File: config.mk
export PLATFORM = asap7
export DESIGN_NAME = wb_queue
export DESIGN_NICKNAME = d
export VERILOG_FILES = /design/src/rtl/wb_queue.sv
export SDC_FILE = /design/constraint.sdc
export NUM_CORES = 1
export LEC_CHECK = 0
export ABC_CLOCK_PERIOD_IN_PS = 490
export BUFFER_PORTS_ARGS = -buffer_cell BUFx4_ASAP7_75t_R
export CAP_MARGIN = 10
export CORE_MARGIN = 1.2
export CORE_UTILIZATION = 55
export CORNER = TC
export CTS_CLUSTER_DIAMETER = 10
export DETAILED_ROUTE_END_ITERATION = 6
export PLACE_DENSITY = 0.88
export SETUP_SLACK_MARGIN = 20.0
export SYNTH_ARGS = -nofsm -noshare
export SYNTH_HDL_FRONTEND = slang
export SYNTH_SLANG_ARGS = --single-unit
File: constraint.sdc
# times in ps, capacitances in fF
create_clock -name clk -period 490 [get_ports clk]
set_input_delay 98 -clock clk [delete_from_list [all_inputs] [get_ports clk]]
set_output_delay 98 -clock clk [all_outputs]
set_load 2 [all_outputs]
File: src/rtl/wb_queue.sv
// Writeback queue between the execute pipeline and a single register-file write port.
// Define WBQ_BYPASS_EN to forward the youngest queued data onto rd1/rd2.
module wb_queue #(
  parameter int DEPTH = 4
) (
  input  logic                       clk,
  input  logic                       rst,
  input  logic                       in_valid,
  input  logic [5:0]                 in_wa,
  input  logic [31:0]                in_wd,
  output logic                       in_ready,
  input  logic                       stall,
  output logic                       we1,
  output logic [5:0]                 wa,
  output logic [31:0]                wd,
  input  logic [5:0]                 ra1,
  input  logic [5:0]                 ra2,
  input  logic [31:0]                rf_rd1,
  input  logic [31:0]                rf_rd2,
  output logic [31:0]                rd1,
  output logic [31:0]                rd2,
  output logic                       hit1,
  output logic                       hit2,
  output logic [$clog2(DEPTH):0]     count,
  output logic                       empty,
  output logic                       full
);

  localparam int AW = $clog2(DEPTH);
  localparam int CW = AW + 1;

  logic [5:0]    addr_q [DEPTH];
  logic [5:0]    addr_d [DEPTH];
  logic [31:0]   data_q [DEPTH];
  logic [31:0]   data_d [DEPTH];
  logic [AW-1:0] head_q, head_d;
  logic [AW-1:0] tail_q, tail_d;
  logic [CW-1:0] count_q, count_d;
  logic          enq;
  logic          deq;

  // Ring slot holding the entry that is k places younger than the head.
  function automatic logic [AW-1:0] slot(input logic [AW-1:0] head, input int k);
    return head + AW'(k);
  endfunction

  // Queue status and the write port, all decoded from current state.
  always_comb begin
    empty    = (count_q == CW'(0));
    full     = (count_q == CW'(DEPTH));
    count    = count_q;
    in_ready = !full;
    we1      = !empty && !stall && !rst;
    enq      = in_valid && !full;
    deq      = we1;
    if (empty) begin
      wa = 6'd0;
      wd = 32'd0;
    end else begin
      wa = addr_q[head_q];
      wd = data_q[head_q];
    end
  end

  // Next-state for pointers, occupancy and entry storage.
  always_comb begin
    addr_d  = addr_q;
    data_d  = data_q;
    tail_d  = tail_q;
    head_d  = head_q;
    count_d = count_q;
    if (enq) begin
      addr_d[tail_q] = in_wa;
      data_d[tail_q] = in_wd;
      tail_d         = tail_q + AW'(1);
    end else begin
      tail_d = tail_q;
    end
    if (deq) begin
      head_d = head_q + AW'(1);
    end else begin
      head_d = head_q;
    end
    case ({enq, deq})
      2'b10:   count_d = count_q + CW'(1);
      2'b01:   count_d = count_q - CW'(1);
      default: count_d = count_q;
    endcase
  end

`ifdef WBQ_BYPASS_EN
  logic [31:0] fwd1;
  logic [31:0] fwd2;
`endif

  // Address match against live entries, walked oldest to youngest so the youngest wins.
  always_comb begin
    hit1 = 1'b0;
    hit2 = 1'b0;
`ifdef WBQ_BYPASS_EN
    fwd1 = 32'd0;
    fwd2 = 32'd0;
`endif
    for (int k = 0; k < DEPTH; k++) begin
      if (CW'(k) < count_q) begin
        if (addr_q[slot(head_q, k)] == ra1) begin
          hit1 = 1'b1;
`ifdef WBQ_BYPASS_EN
          fwd1 = data_q[slot(head_q, k)];
`endif
        end else begin
          hit1 = hit1;
        end
        if (addr_q[slot(head_q, k)] == ra2) begin
          hit2 = 1'b1;
`ifdef WBQ_BYPASS_EN
          fwd2 = data_q[slot(head_q, k)];
`endif
        end else begin
          hit2 = hit2;
        end
      end else begin
        hit1 = hit1;
      end
    end
  end

  // Read data seen by decode.
  always_comb begin
`ifdef WBQ_BYPASS_EN
    rd1 = hit1 ? fwd1 : rf_rd1;
    rd2 = hit2 ? fwd2 : rf_rd2;
`else
    rd1 = rf_rd1;
    rd2 = rf_rd2;
`endif
  end

  // Control state; reset drops every pending entry.
  always_ff @(posedge clk) begin
    if (rst) begin
      head_q  <= '0;
      tail_q  <= '0;
      count_q <= '0;
    end else begin
      head_q  <= head_d;
      tail_q  <= tail_d;
      count_q <= count_d;
    end
  end

  // Entry storage; stale contents stay hidden behind count_q.
  always_ff @(posedge clk) begin
    addr_q <= addr_d;
    data_q <= data_d;
  end

endmodule

* Word-level counts from Yosys, hierarchy flattened
Index checks and enable logic that the tools add are counted.
** Cells by class
- Magnitude comparators :: 10
- Bitwise gates (word level) :: 5
- Reductions and logical operators :: 10
- Multiplexer cells :: 40
- Eq/ne operators :: 11
- $add $sub $neg :: 6
** Operator list (number)
- $bwmux W128 :: 1
- $mux W32 :: 4
- $bmux W32 S2 :: 1
- $demux W32 S2 :: 1
- $mux W6 :: 10
- $bmux W6 S2 :: 4
- $eq A6 B6 Y1 :: 8
- $bwmux W24 :: 1
- $mux W1 :: 16
- $ge A3 B3 Y1 const B :: 5
- $not A2 Y3 :: 5
- $demux W6 S2 :: 1
- $lt A1 B3 Y1 const A :: 2
- $lt A2 B3 Y1 const A :: 2
- $pmux W3 S2 :: 1
- $add A2 B1 Y2 const B :: 2
- $add A2 B2 Y2 const B :: 2
- $logic_and A1 B1 Y1 :: 4
- $logic_not A1 Y1 :: 4
- $add A3 B1 Y3 const B :: 1
- $eq A3 B3 Y1 const B :: 1
- $logic_not A3 Y1 :: 1
- $lt A3 B1 Y1 const B :: 1
- $sub A3 B1 Y3 const B :: 1
- other kinds (3) :: 3
** Storage, ports and cells
- Word-level logic and storage cells :: 93
- Output and inout bits :: 111
- Bits of input ports :: 118
- Register bits :: 159

* Logic depth before layout (Yosys ltp)
Gate-level depths: netlist of the first run.
- Depth in word-level cells :: 13
- Mapped depth :: 10
- Depth with buffers taken out :: 8

* Worst setup path before layout of the first run
No wires, ideal clock.
- Path type :: register to output
- Start point :: register head_q[0]
- End point :: output port hit1
- Arrival time :: 311.9 ps
- Path slack :: 80.1 ps
- Cell stages (with the launch flop) :: 9
- Cell sequence :: DFFHQNx1 INVx2 BUFx3 AOI21x1 AOI21x1 XNOR2x2 OR4x1 OR5x1 NAND3x1
** On the way
- Longest elaborated chain between the ends :: 13
- Elaborated cells between the ends (all ways) :: 31
- Those cells by class :: 3 x add/sub; 4 x eq/ne; 20 x mux; 4 x bitwise
** Ends and longest elaborated chain
- start, declared :: RTL line 36 : logic [AW-1:0] head_q, head_d;
- start signal, assigned :: RTL line 142 : head_q <= '0;
- start signal, assigned :: RTL line 146 : head_q <= head_d;
- branches (longest 12 deep; another with $add A2 B1 Y2)
- $mux W1 (*) :: RTL line 105 : if (CW'(k) < count_q) begin
- end, declared :: RTL line 22 : output logic hit1,
Mark *: on every way between the ends. The select of a mux whose other input is x is not followed.

* Final worst setup path of the first run
Ends and elaborated chain as after synthesis.

==> run_results.csv, run 1 <==
group,metric,value,unit
routing,antenna_viol_nets_final,0,
setup_path,crit_path_cell_trace,"BUFx6f > BUFx12f > NAND2x2 > OA211x2 > AOI21x1 > XNOR2x2 > OR4x1 > OR5x1 > NAND3x1 > BUFx4f",
floorplan,initial_core_util,56.5,%
setup_path,critical_path_class,"reg2out",
routing,totalWireLength,2.51,mm
place,gp_congestion,0.529,
pwr,switching_share_of_power,30.6,%
final_layout,final_core_util,63.0,%
timing,maxSlewViolCount,0,
synthesis,yosys-top-cells-area,"DFFHQNx1_ASAP7_75t_R 35%, AO21x1_ASAP7_75t_R 11%, NOR2x1_ASAP7_75t_R 11%",
pwr,clkPwrFrac,22.6,%
setup_path,reg_to_reg_startpoint,"count[1]",
final_layout,num_antenna_cells,0,
timing,setup_viol_count_final,2,
routing,detail_route.iter0.violations,221,
setup_path,reg2reg_slack,151,ps
clock_tree,cts_inserted_buffers,17,
outcome,run_status,"finished, violations left",
final_layout,num-nets-final,1235,
worst_hold_path,timing.hold.worst.start,"rst",
synthesis,synthDominantAreaCellType,"DFFHQNx1_ASAP7_75t_R",
setup_path,critPathLaunchType,"flip-flop",
pwr,total_switching_power,0.566,mW
synthesis,postSynthCellCount,1102,
routing,via_count,9086,
timing,layout_setup_ws,-38.9,ps
synthesis,synth_nets,1220,
timing,period_share,108,%
global_routing,wire_length_of_the_first_global_routing_pass,3.97,mm
routing,drt-pass1-iter-count,4,
clock_tree,clock_sink_count,159,
final_layout,layout-drive-gt1-share,36.4,%
synthesis,ys_seq_elements,159,
place,dp_slack,18.1,ps
floorplan,floorplan.core_area,234,µm²
timing,worstMarginPinSlew,159,ps
setup_path,cp_slowest_cell,"DFFHQNx3_ASAP7_75t_R",
setup_path,r2r_cells,8,
timing,final_hold_viol_count,0,
timing,finalClockSkew,5.05,ps
pwr,cellLeakagePower,129,nW
floorplan,ios,229,
final_layout,n_fill_cell,1114,
global_routing,global_route.overflow_total,0,
setup_path,worstSetupEndpoint,"hit1",
timing,grt_setup_unrepaired,"yes",
place,place.detailed.hpwl,1.67,mm
synthesis,yosysMostFrequentCell,"AO21x1_ASAP7_75t_R",
synthesis,yosysTopAreaCellShare,35.1,%
place,count_of_buffers_inserted_at_the_top_level_ports,100,
synthesis,postSynth.asyncResetShare,0,%
synthesis,yosys.cell_types.count,34,
timing,final_period_minus_worst_setup_slack,529,ps
clock_tree,cts_tree,"done",
setup_path,cp_slowest_stage_delay,73,ps
routing,viasPerCell,7.32,
routing,drc_viols,0,
clock_tree,max-clock-path-buffers,2,
floorplan,dieWidth,17.9,µm
synthesis,yosys-top-cells-count,"173 x AO21x1_ASAP7_75t_R, 161 x NOR2x1_ASAP7_75t_R, 159 x DFFHQNx1_ASAP7_75t_R, 127 x BUFx2_ASAP7_75t_R",
pwr,maximum_resistive_drop_on_vdd,0.00357,V
final_layout,area_delta_synth_final,11.5,%
setup_path,worst_setup_path_startpoint,"head_q[0]",
setup_path,critPathMaxFanout,5,
worst_hold_path,timing.hold.worst.class,"in2reg",
pwr,pwr_density_cell,12600,nW/µm²
pwr,power.share.sequential,39.0,%
global_routing,grt_usage,9.36,%
synthesis,synthFlopType,"DFFHQNx1_ASAP7_75t_R",
floorplan,fp-row-count,56,
pwr,power.internal,1.28,mW
setup_path,setup.worst_path.end_class,"primary output",
timing,timing.max_slew.rel_slack,50.3,%
synthesis,synth_area_per_inst,0.120,µm²
routing,avgRoutedWirePerCell,2.02,µm
clock_tree,holdBufCountCts,0,
synthesis,synth_sequential_area_ratio,35.1,%
clock_tree,clock_pin_slew_of_the_registers_on_the_worst_case_setup_and_hold_paths,16,ps
clock_tree,root_buffer,"BUFx4_ASAP7_75t_R",
outcome,failing_checks,"negative setup slack",
flow_run,maxCapViolCount,0,
floorplan,chipHeight,17.9,µm
clock_tree,clkLatencyLatePin,84,ps
setup_path,worst_ep_required_time,392,ps
global_routing,grt_pass1_vias,8260,
pwr,power.combinational.fraction,38.4,%
timing,clock.fmax,1890,MHz
clock_tree,htree_levels,4,
floorplan,dieArea,320,µm²
synthesis,synth_warnings,1,
setup_path,worst-endpoint-arrival,431,ps
global_routing,grt_max_degree,53,
synthesis,syn-cell-area,132,µm²
setup_path,r2r-end,"data_q[116]",
-- power by group through the flow --
stage	combinational [mW]	clock (mW)	sequential (mW)
2_1_floorplan	0.592	0	0.720
3_3_place_gp	0.662	0	0.730
3_5_place_dp	0.671	0	0.732
4_1_cts	0.700	0.420	0.719
5_1_grt	0.744	0.432	0.730
6_report	0.711	0.417	0.722
-- placed cells by master (no fill, tap or decap), drive strengths merged, types with 30 or more instances in the layout --
cell / Yosys / final
AND2: 33 / 33
AO21: 173 / 173
BUF: 144 / 163
DFFHQN: 159 / 159
INV: 92 / 98
NAND2: 87 / 87
NOR2: 161 / 161
OA21: 46 / 46
OA211: 83 / 83
XNOR2: 30 / 30
-- logic make-up (layout without fill, tap and decap cells) --
| family | count (synthesis) | in the layout | synth area share (%) |
|---|---|---|---|
| AO/OA/AOI/OAI | 332 | 332 | 25.4 |
| AND/OR/NAND/NOR | 325 | 325 | 21.9 |
| buffers and inverters | 236 | 263 | 11.5 |
| flip-flops | 159 | 159 | 35.1 |
| XOR/XNOR | 50 | 50 | 6.09 |
-- worst max-delay path, delay by kind of cell, from the launching register on --
family          cells  cell delay, ps
compound gates      2              60
xor+xnor            1              38
buf+inv             3              67
flops               1              73
simple gates        4             107
-- through the flow --
step                      area (µm²)  setup TNS, ps  instances  hold slack (ps)  total power [mW]
final                            147          -74.4       1241             28.9              1.85
after global routing             147          -98.1       1241             23.6              1.91
after CTS                        146          -79.0       1239             26.2              1.84
after detailed placement         136              0       1189             71.6              1.40
after global placement           136              0       1189             71.6              1.39
after floorplan                  132              0       1102             69.2              1.31
-- what timing repair did --
action	CTS	global route
resized for setup	33	16
setup endpoints to repair	24	32
setup buffers	17	1
cloned	2	1
pin swaps	7	24
-- metal layers --
metal | wire length [µm] | GRT usage (%) | vias up | share of wire [%]
M1 | - | - | 3602 | -
M2 | 934 | 21.2 | 4748 | 37
M3 | 1200 | 18.6 | 549 | 48
M4 | 274 | 3.06 | 157 | 11
M5 | 94 | 2.60 | 30 | 3.7
M6 | 4 | 0.289 | 0 | 0.16
M7 | 0 | 0 | - | 0
-- worst min path at each step --
stage,end,cells past startpoint
floorplan,data_q[88],2
detailed placement,data_q[69],2
global placement,data_q[89],2
global route,count[1],2
finish,count[1],2
CTS,count[1],2
-- layout make-up --
class	count	area, µm²	area share [%]
clock inverter	8	1.31	0.892
multi-input combinational	707	71.1	48.4
sequential	159	46.4	31.6
tap	112	3.27	2.22
inverter	92	4.17	2.84
timing repair buffer	140	15.1	10.3
clock buffer	23	5.63	3.83
-- flip-flops by register name, indices dropped and copies added (netlist names) --
register / cells
data_q: 128
addr_q: 24
count: 3
head_q: 2
tail_q: 2
(Power assumes the default switching activity.)
==> run 2: changes to the inputs <==
- RECOVER_POWER: unset -> 100
==> run_results.csv, run 2 (synthesis gave the netlist of run 1 again) <==
group,metric,value,unit
setup_path,r2r-end,"data_q[116]",
final_layout,n_fill_cell,1126,
final_layout,regMostFlops,"data_q",
worst_hold_path,timing.hold.worst.start,"rst",
clock_tree,clock_pin_slew_of_the_registers_on_the_worst_case_setup_and_hold_paths,16,ps
setup_path,reg_to_reg_startpoint,"count[1]",
global_routing,grt_pass1_vias,8260,
clock_tree,clkLatencyLatePin,84,ps
pwr,power.internal,1.28,mW
setup_path,worst_setup_path_startpoint,"head_q[0]",
routing,detail_route.iter0.violations,158,
floorplan,chipHeight,17.9,µm
timing,timing.hold.ws,28.5,ps
timing,clock.fmax,1890,MHz
clock_tree,htree_levels,4,
final_layout,area_delta_synth_final,11.1,%
routing,via_count,9047,
pwr,clkPwrFrac,22.6,%
floorplan,floorplan.core_area,234,µm²
clock_tree,cts_inserted_buffers,17,
worst_hold_path,timing.hold.worst.class,"in2reg",
final_layout,num-nets-final,1235,
pwr,maximum_resistive_drop_on_vdd,0.00350,V
routing,drc_viols,0,
floorplan,fp-row-count,56,
setup_path,critPathLaunchType,"flip-flop",
setup_path,worstSetupEndpoint,"hit1",
pwr,power.combinational.fraction,38.3,%
setup_path,worst_ep_required_time,392,ps
pwr,switching_share_of_power,30.6,%
routing,antenna_viol_nets_final,0,
setup_path,setup.worst_path.end_class,"primary output",
timing,finalClockSkew,5.19,ps
place,dpl.cell_count,1189,
setup_path,r2r_cells,8,
floorplan,dieWidth,17.9,µm
outcome,run_status,"finished, violations left",
final_layout,final_cell_mix,"170 x AO21x1_ASAP7_75t_R, 161 x NOR2x1_ASAP7_75t_R, 155 x DFFHQNx1_ASAP7_75t_R, 100 x BUFx4_ASAP7_75t_R, 89 x INVx1_ASAP7_75t_R",
routing,viasPerCell,7.29,
place,place.detailed.hpwl,1.67,mm
pwr,total_switching_power,0.565,mW
clock_tree,root_buffer,"BUFx4_ASAP7_75t_R",
routing,avgRoutedWirePerCell,2.02,µm
routing,totalWireLength,2.51,mm
timing,maxSlewViolCount,0,
floorplan,initial_core_util,56.5,%
global_routing,grt_max_degree,53,
floorplan,dieArea,320,µm²
global_routing,wire_length_of_the_first_global_routing_pass,3.97,mm
pwr,power.share.sequential,39.1,%
final_layout,mostFrequentLayoutCell,"AO21x1_ASAP7_75t_R",
pwr,cellLeakagePower,128,nW
timing,final_hold_viol_count,0,
pwr,pwr_total,1.85,mW
global_routing,global_route.overflow_total,0,
global_routing,grt_usage,9.36,%
clock_tree,max-clock-path-buffers,2,
setup_path,worst-endpoint-arrival,431,ps
timing,period_share,108,%
setup_path,critPathMaxFanout,9,
clock_tree,clock_sink_count,159,
final_layout,layout.cells.non_filler,1241,
place,count_of_buffers_inserted_at_the_top_level_ports,100,
final_layout,layout-drive-gt1-share,36.1,%
timing,setup_viol_count_final,2,
outcome,failing_checks,"negative setup slack",
floorplan,ios,229,
clock_tree,holdBufCountCts,0,
timing,layout_setup_ws,-38.7,ps
clock_tree,cts_tree,"done",
setup_path,critical_path_class,"reg2out",
timing,worstMarginPinSlew,221,ps
flow_run,maxCapViolCount,0,
place,gp_congestion,0.529,
timing,final_period_minus_worst_setup_slack,529,ps
final_layout,num_antenna_cells,0,
setup_path,reg2reg_slack,101,ps
routing,drt-pass1-iter-count,4,
timing,grt_setup_unrepaired,"yes",
timing,timing.max_slew.rel_slack,30.9,%
pwr,pwr_density_cell,12600,nW/µm²
final_layout,largest_register_ff_count,128,
run 2: worst min-delay path by stage:
stage,end,cells after the start
after global routing,count[1],2
after floorplan,data_q[88],2
after CTS,count[1],2
final,count[1],2
after detailed placement,data_q[69],2
after global placement,data_q[89],2
run 2: critical path, stage by stage (launching register included):
cell and delay (ps):
DFFHQNx3_ASAP7_75t_R 79, BUFx6f_ASAP7_75t_R 30, BUFx12f_ASAP7_75t_R 20, AND2x2_ASAP7_75t_R 21
AOI21x1_ASAP7_75t_R 14, AO21x1_ASAP7_75t_R 27, XOR2x2_ASAP7_75t_R 29, OR5x1_ASAP7_75t_R 46
OR4x1_ASAP7_75t_R 38, NAND3x1_ASAP7_75t_R 18, BUFx4f_ASAP7_75t_R 21
run 2: power groups by stage:
stage / clock network, mW / registers, mW / logic (mW)
finish: 0.417 / 0.722 / 0.708
global route: 0.432 / 0.730 / 0.741
CTS: 0.420 / 0.719 / 0.700
detailed placement: 0 / 0.732 / 0.671
global placement: 0 / 0.730 / 0.662
floorplan: 0 / 0.720 / 0.592
run 2: final cells by class:
cell class | count | area [µm²] | area share, %
timing repair buffer | 140 | 14.7 | 10.0
clock buffer | 23 | 5.63 | 3.84
inverter | 92 | 4.11 | 2.81
multi-input combinational | 707 | 71.1 | 48.5
clock inverter | 8 | 1.31 | 0.895
tap | 112 | 3.27 | 2.23
sequential | 159 | 46.4 | 31.7
run 2: what timing repair did:
action	in CTS	in global routing
setup buffers	17	1
resized for setup	33	16
pin swaps	7	24
cloned	2	1
endpoints found under the setup margin	24	32
run 2: routing by layer:
metal	track usage [%]	up-vias	wire length [µm]
M7	0	-	0
M6	0.289	0	4
M5	2.60	30	95
M4	3.06	164	269
M3	18.6	516	1200
M2	21.2	4735	938
M1	-	3602	-
run 2: per-stage QoR:
stage / setup TNS [ps] / utilization (%) / setup slack, ps / area, µm²
after global placement: 0 / 58.4 / 21.8 / 136
after floorplan: 0 / - / 80.1 / 132
after global routing: -99.7 / 62.8 / -51.1 / 147
after detailed placement: 0 / 58.4 / 18.1 / 136
final: -74.4 / 62.8 / -38.7 / 147
after CTS: -79.0 / 62.5 / -43.7 / 146
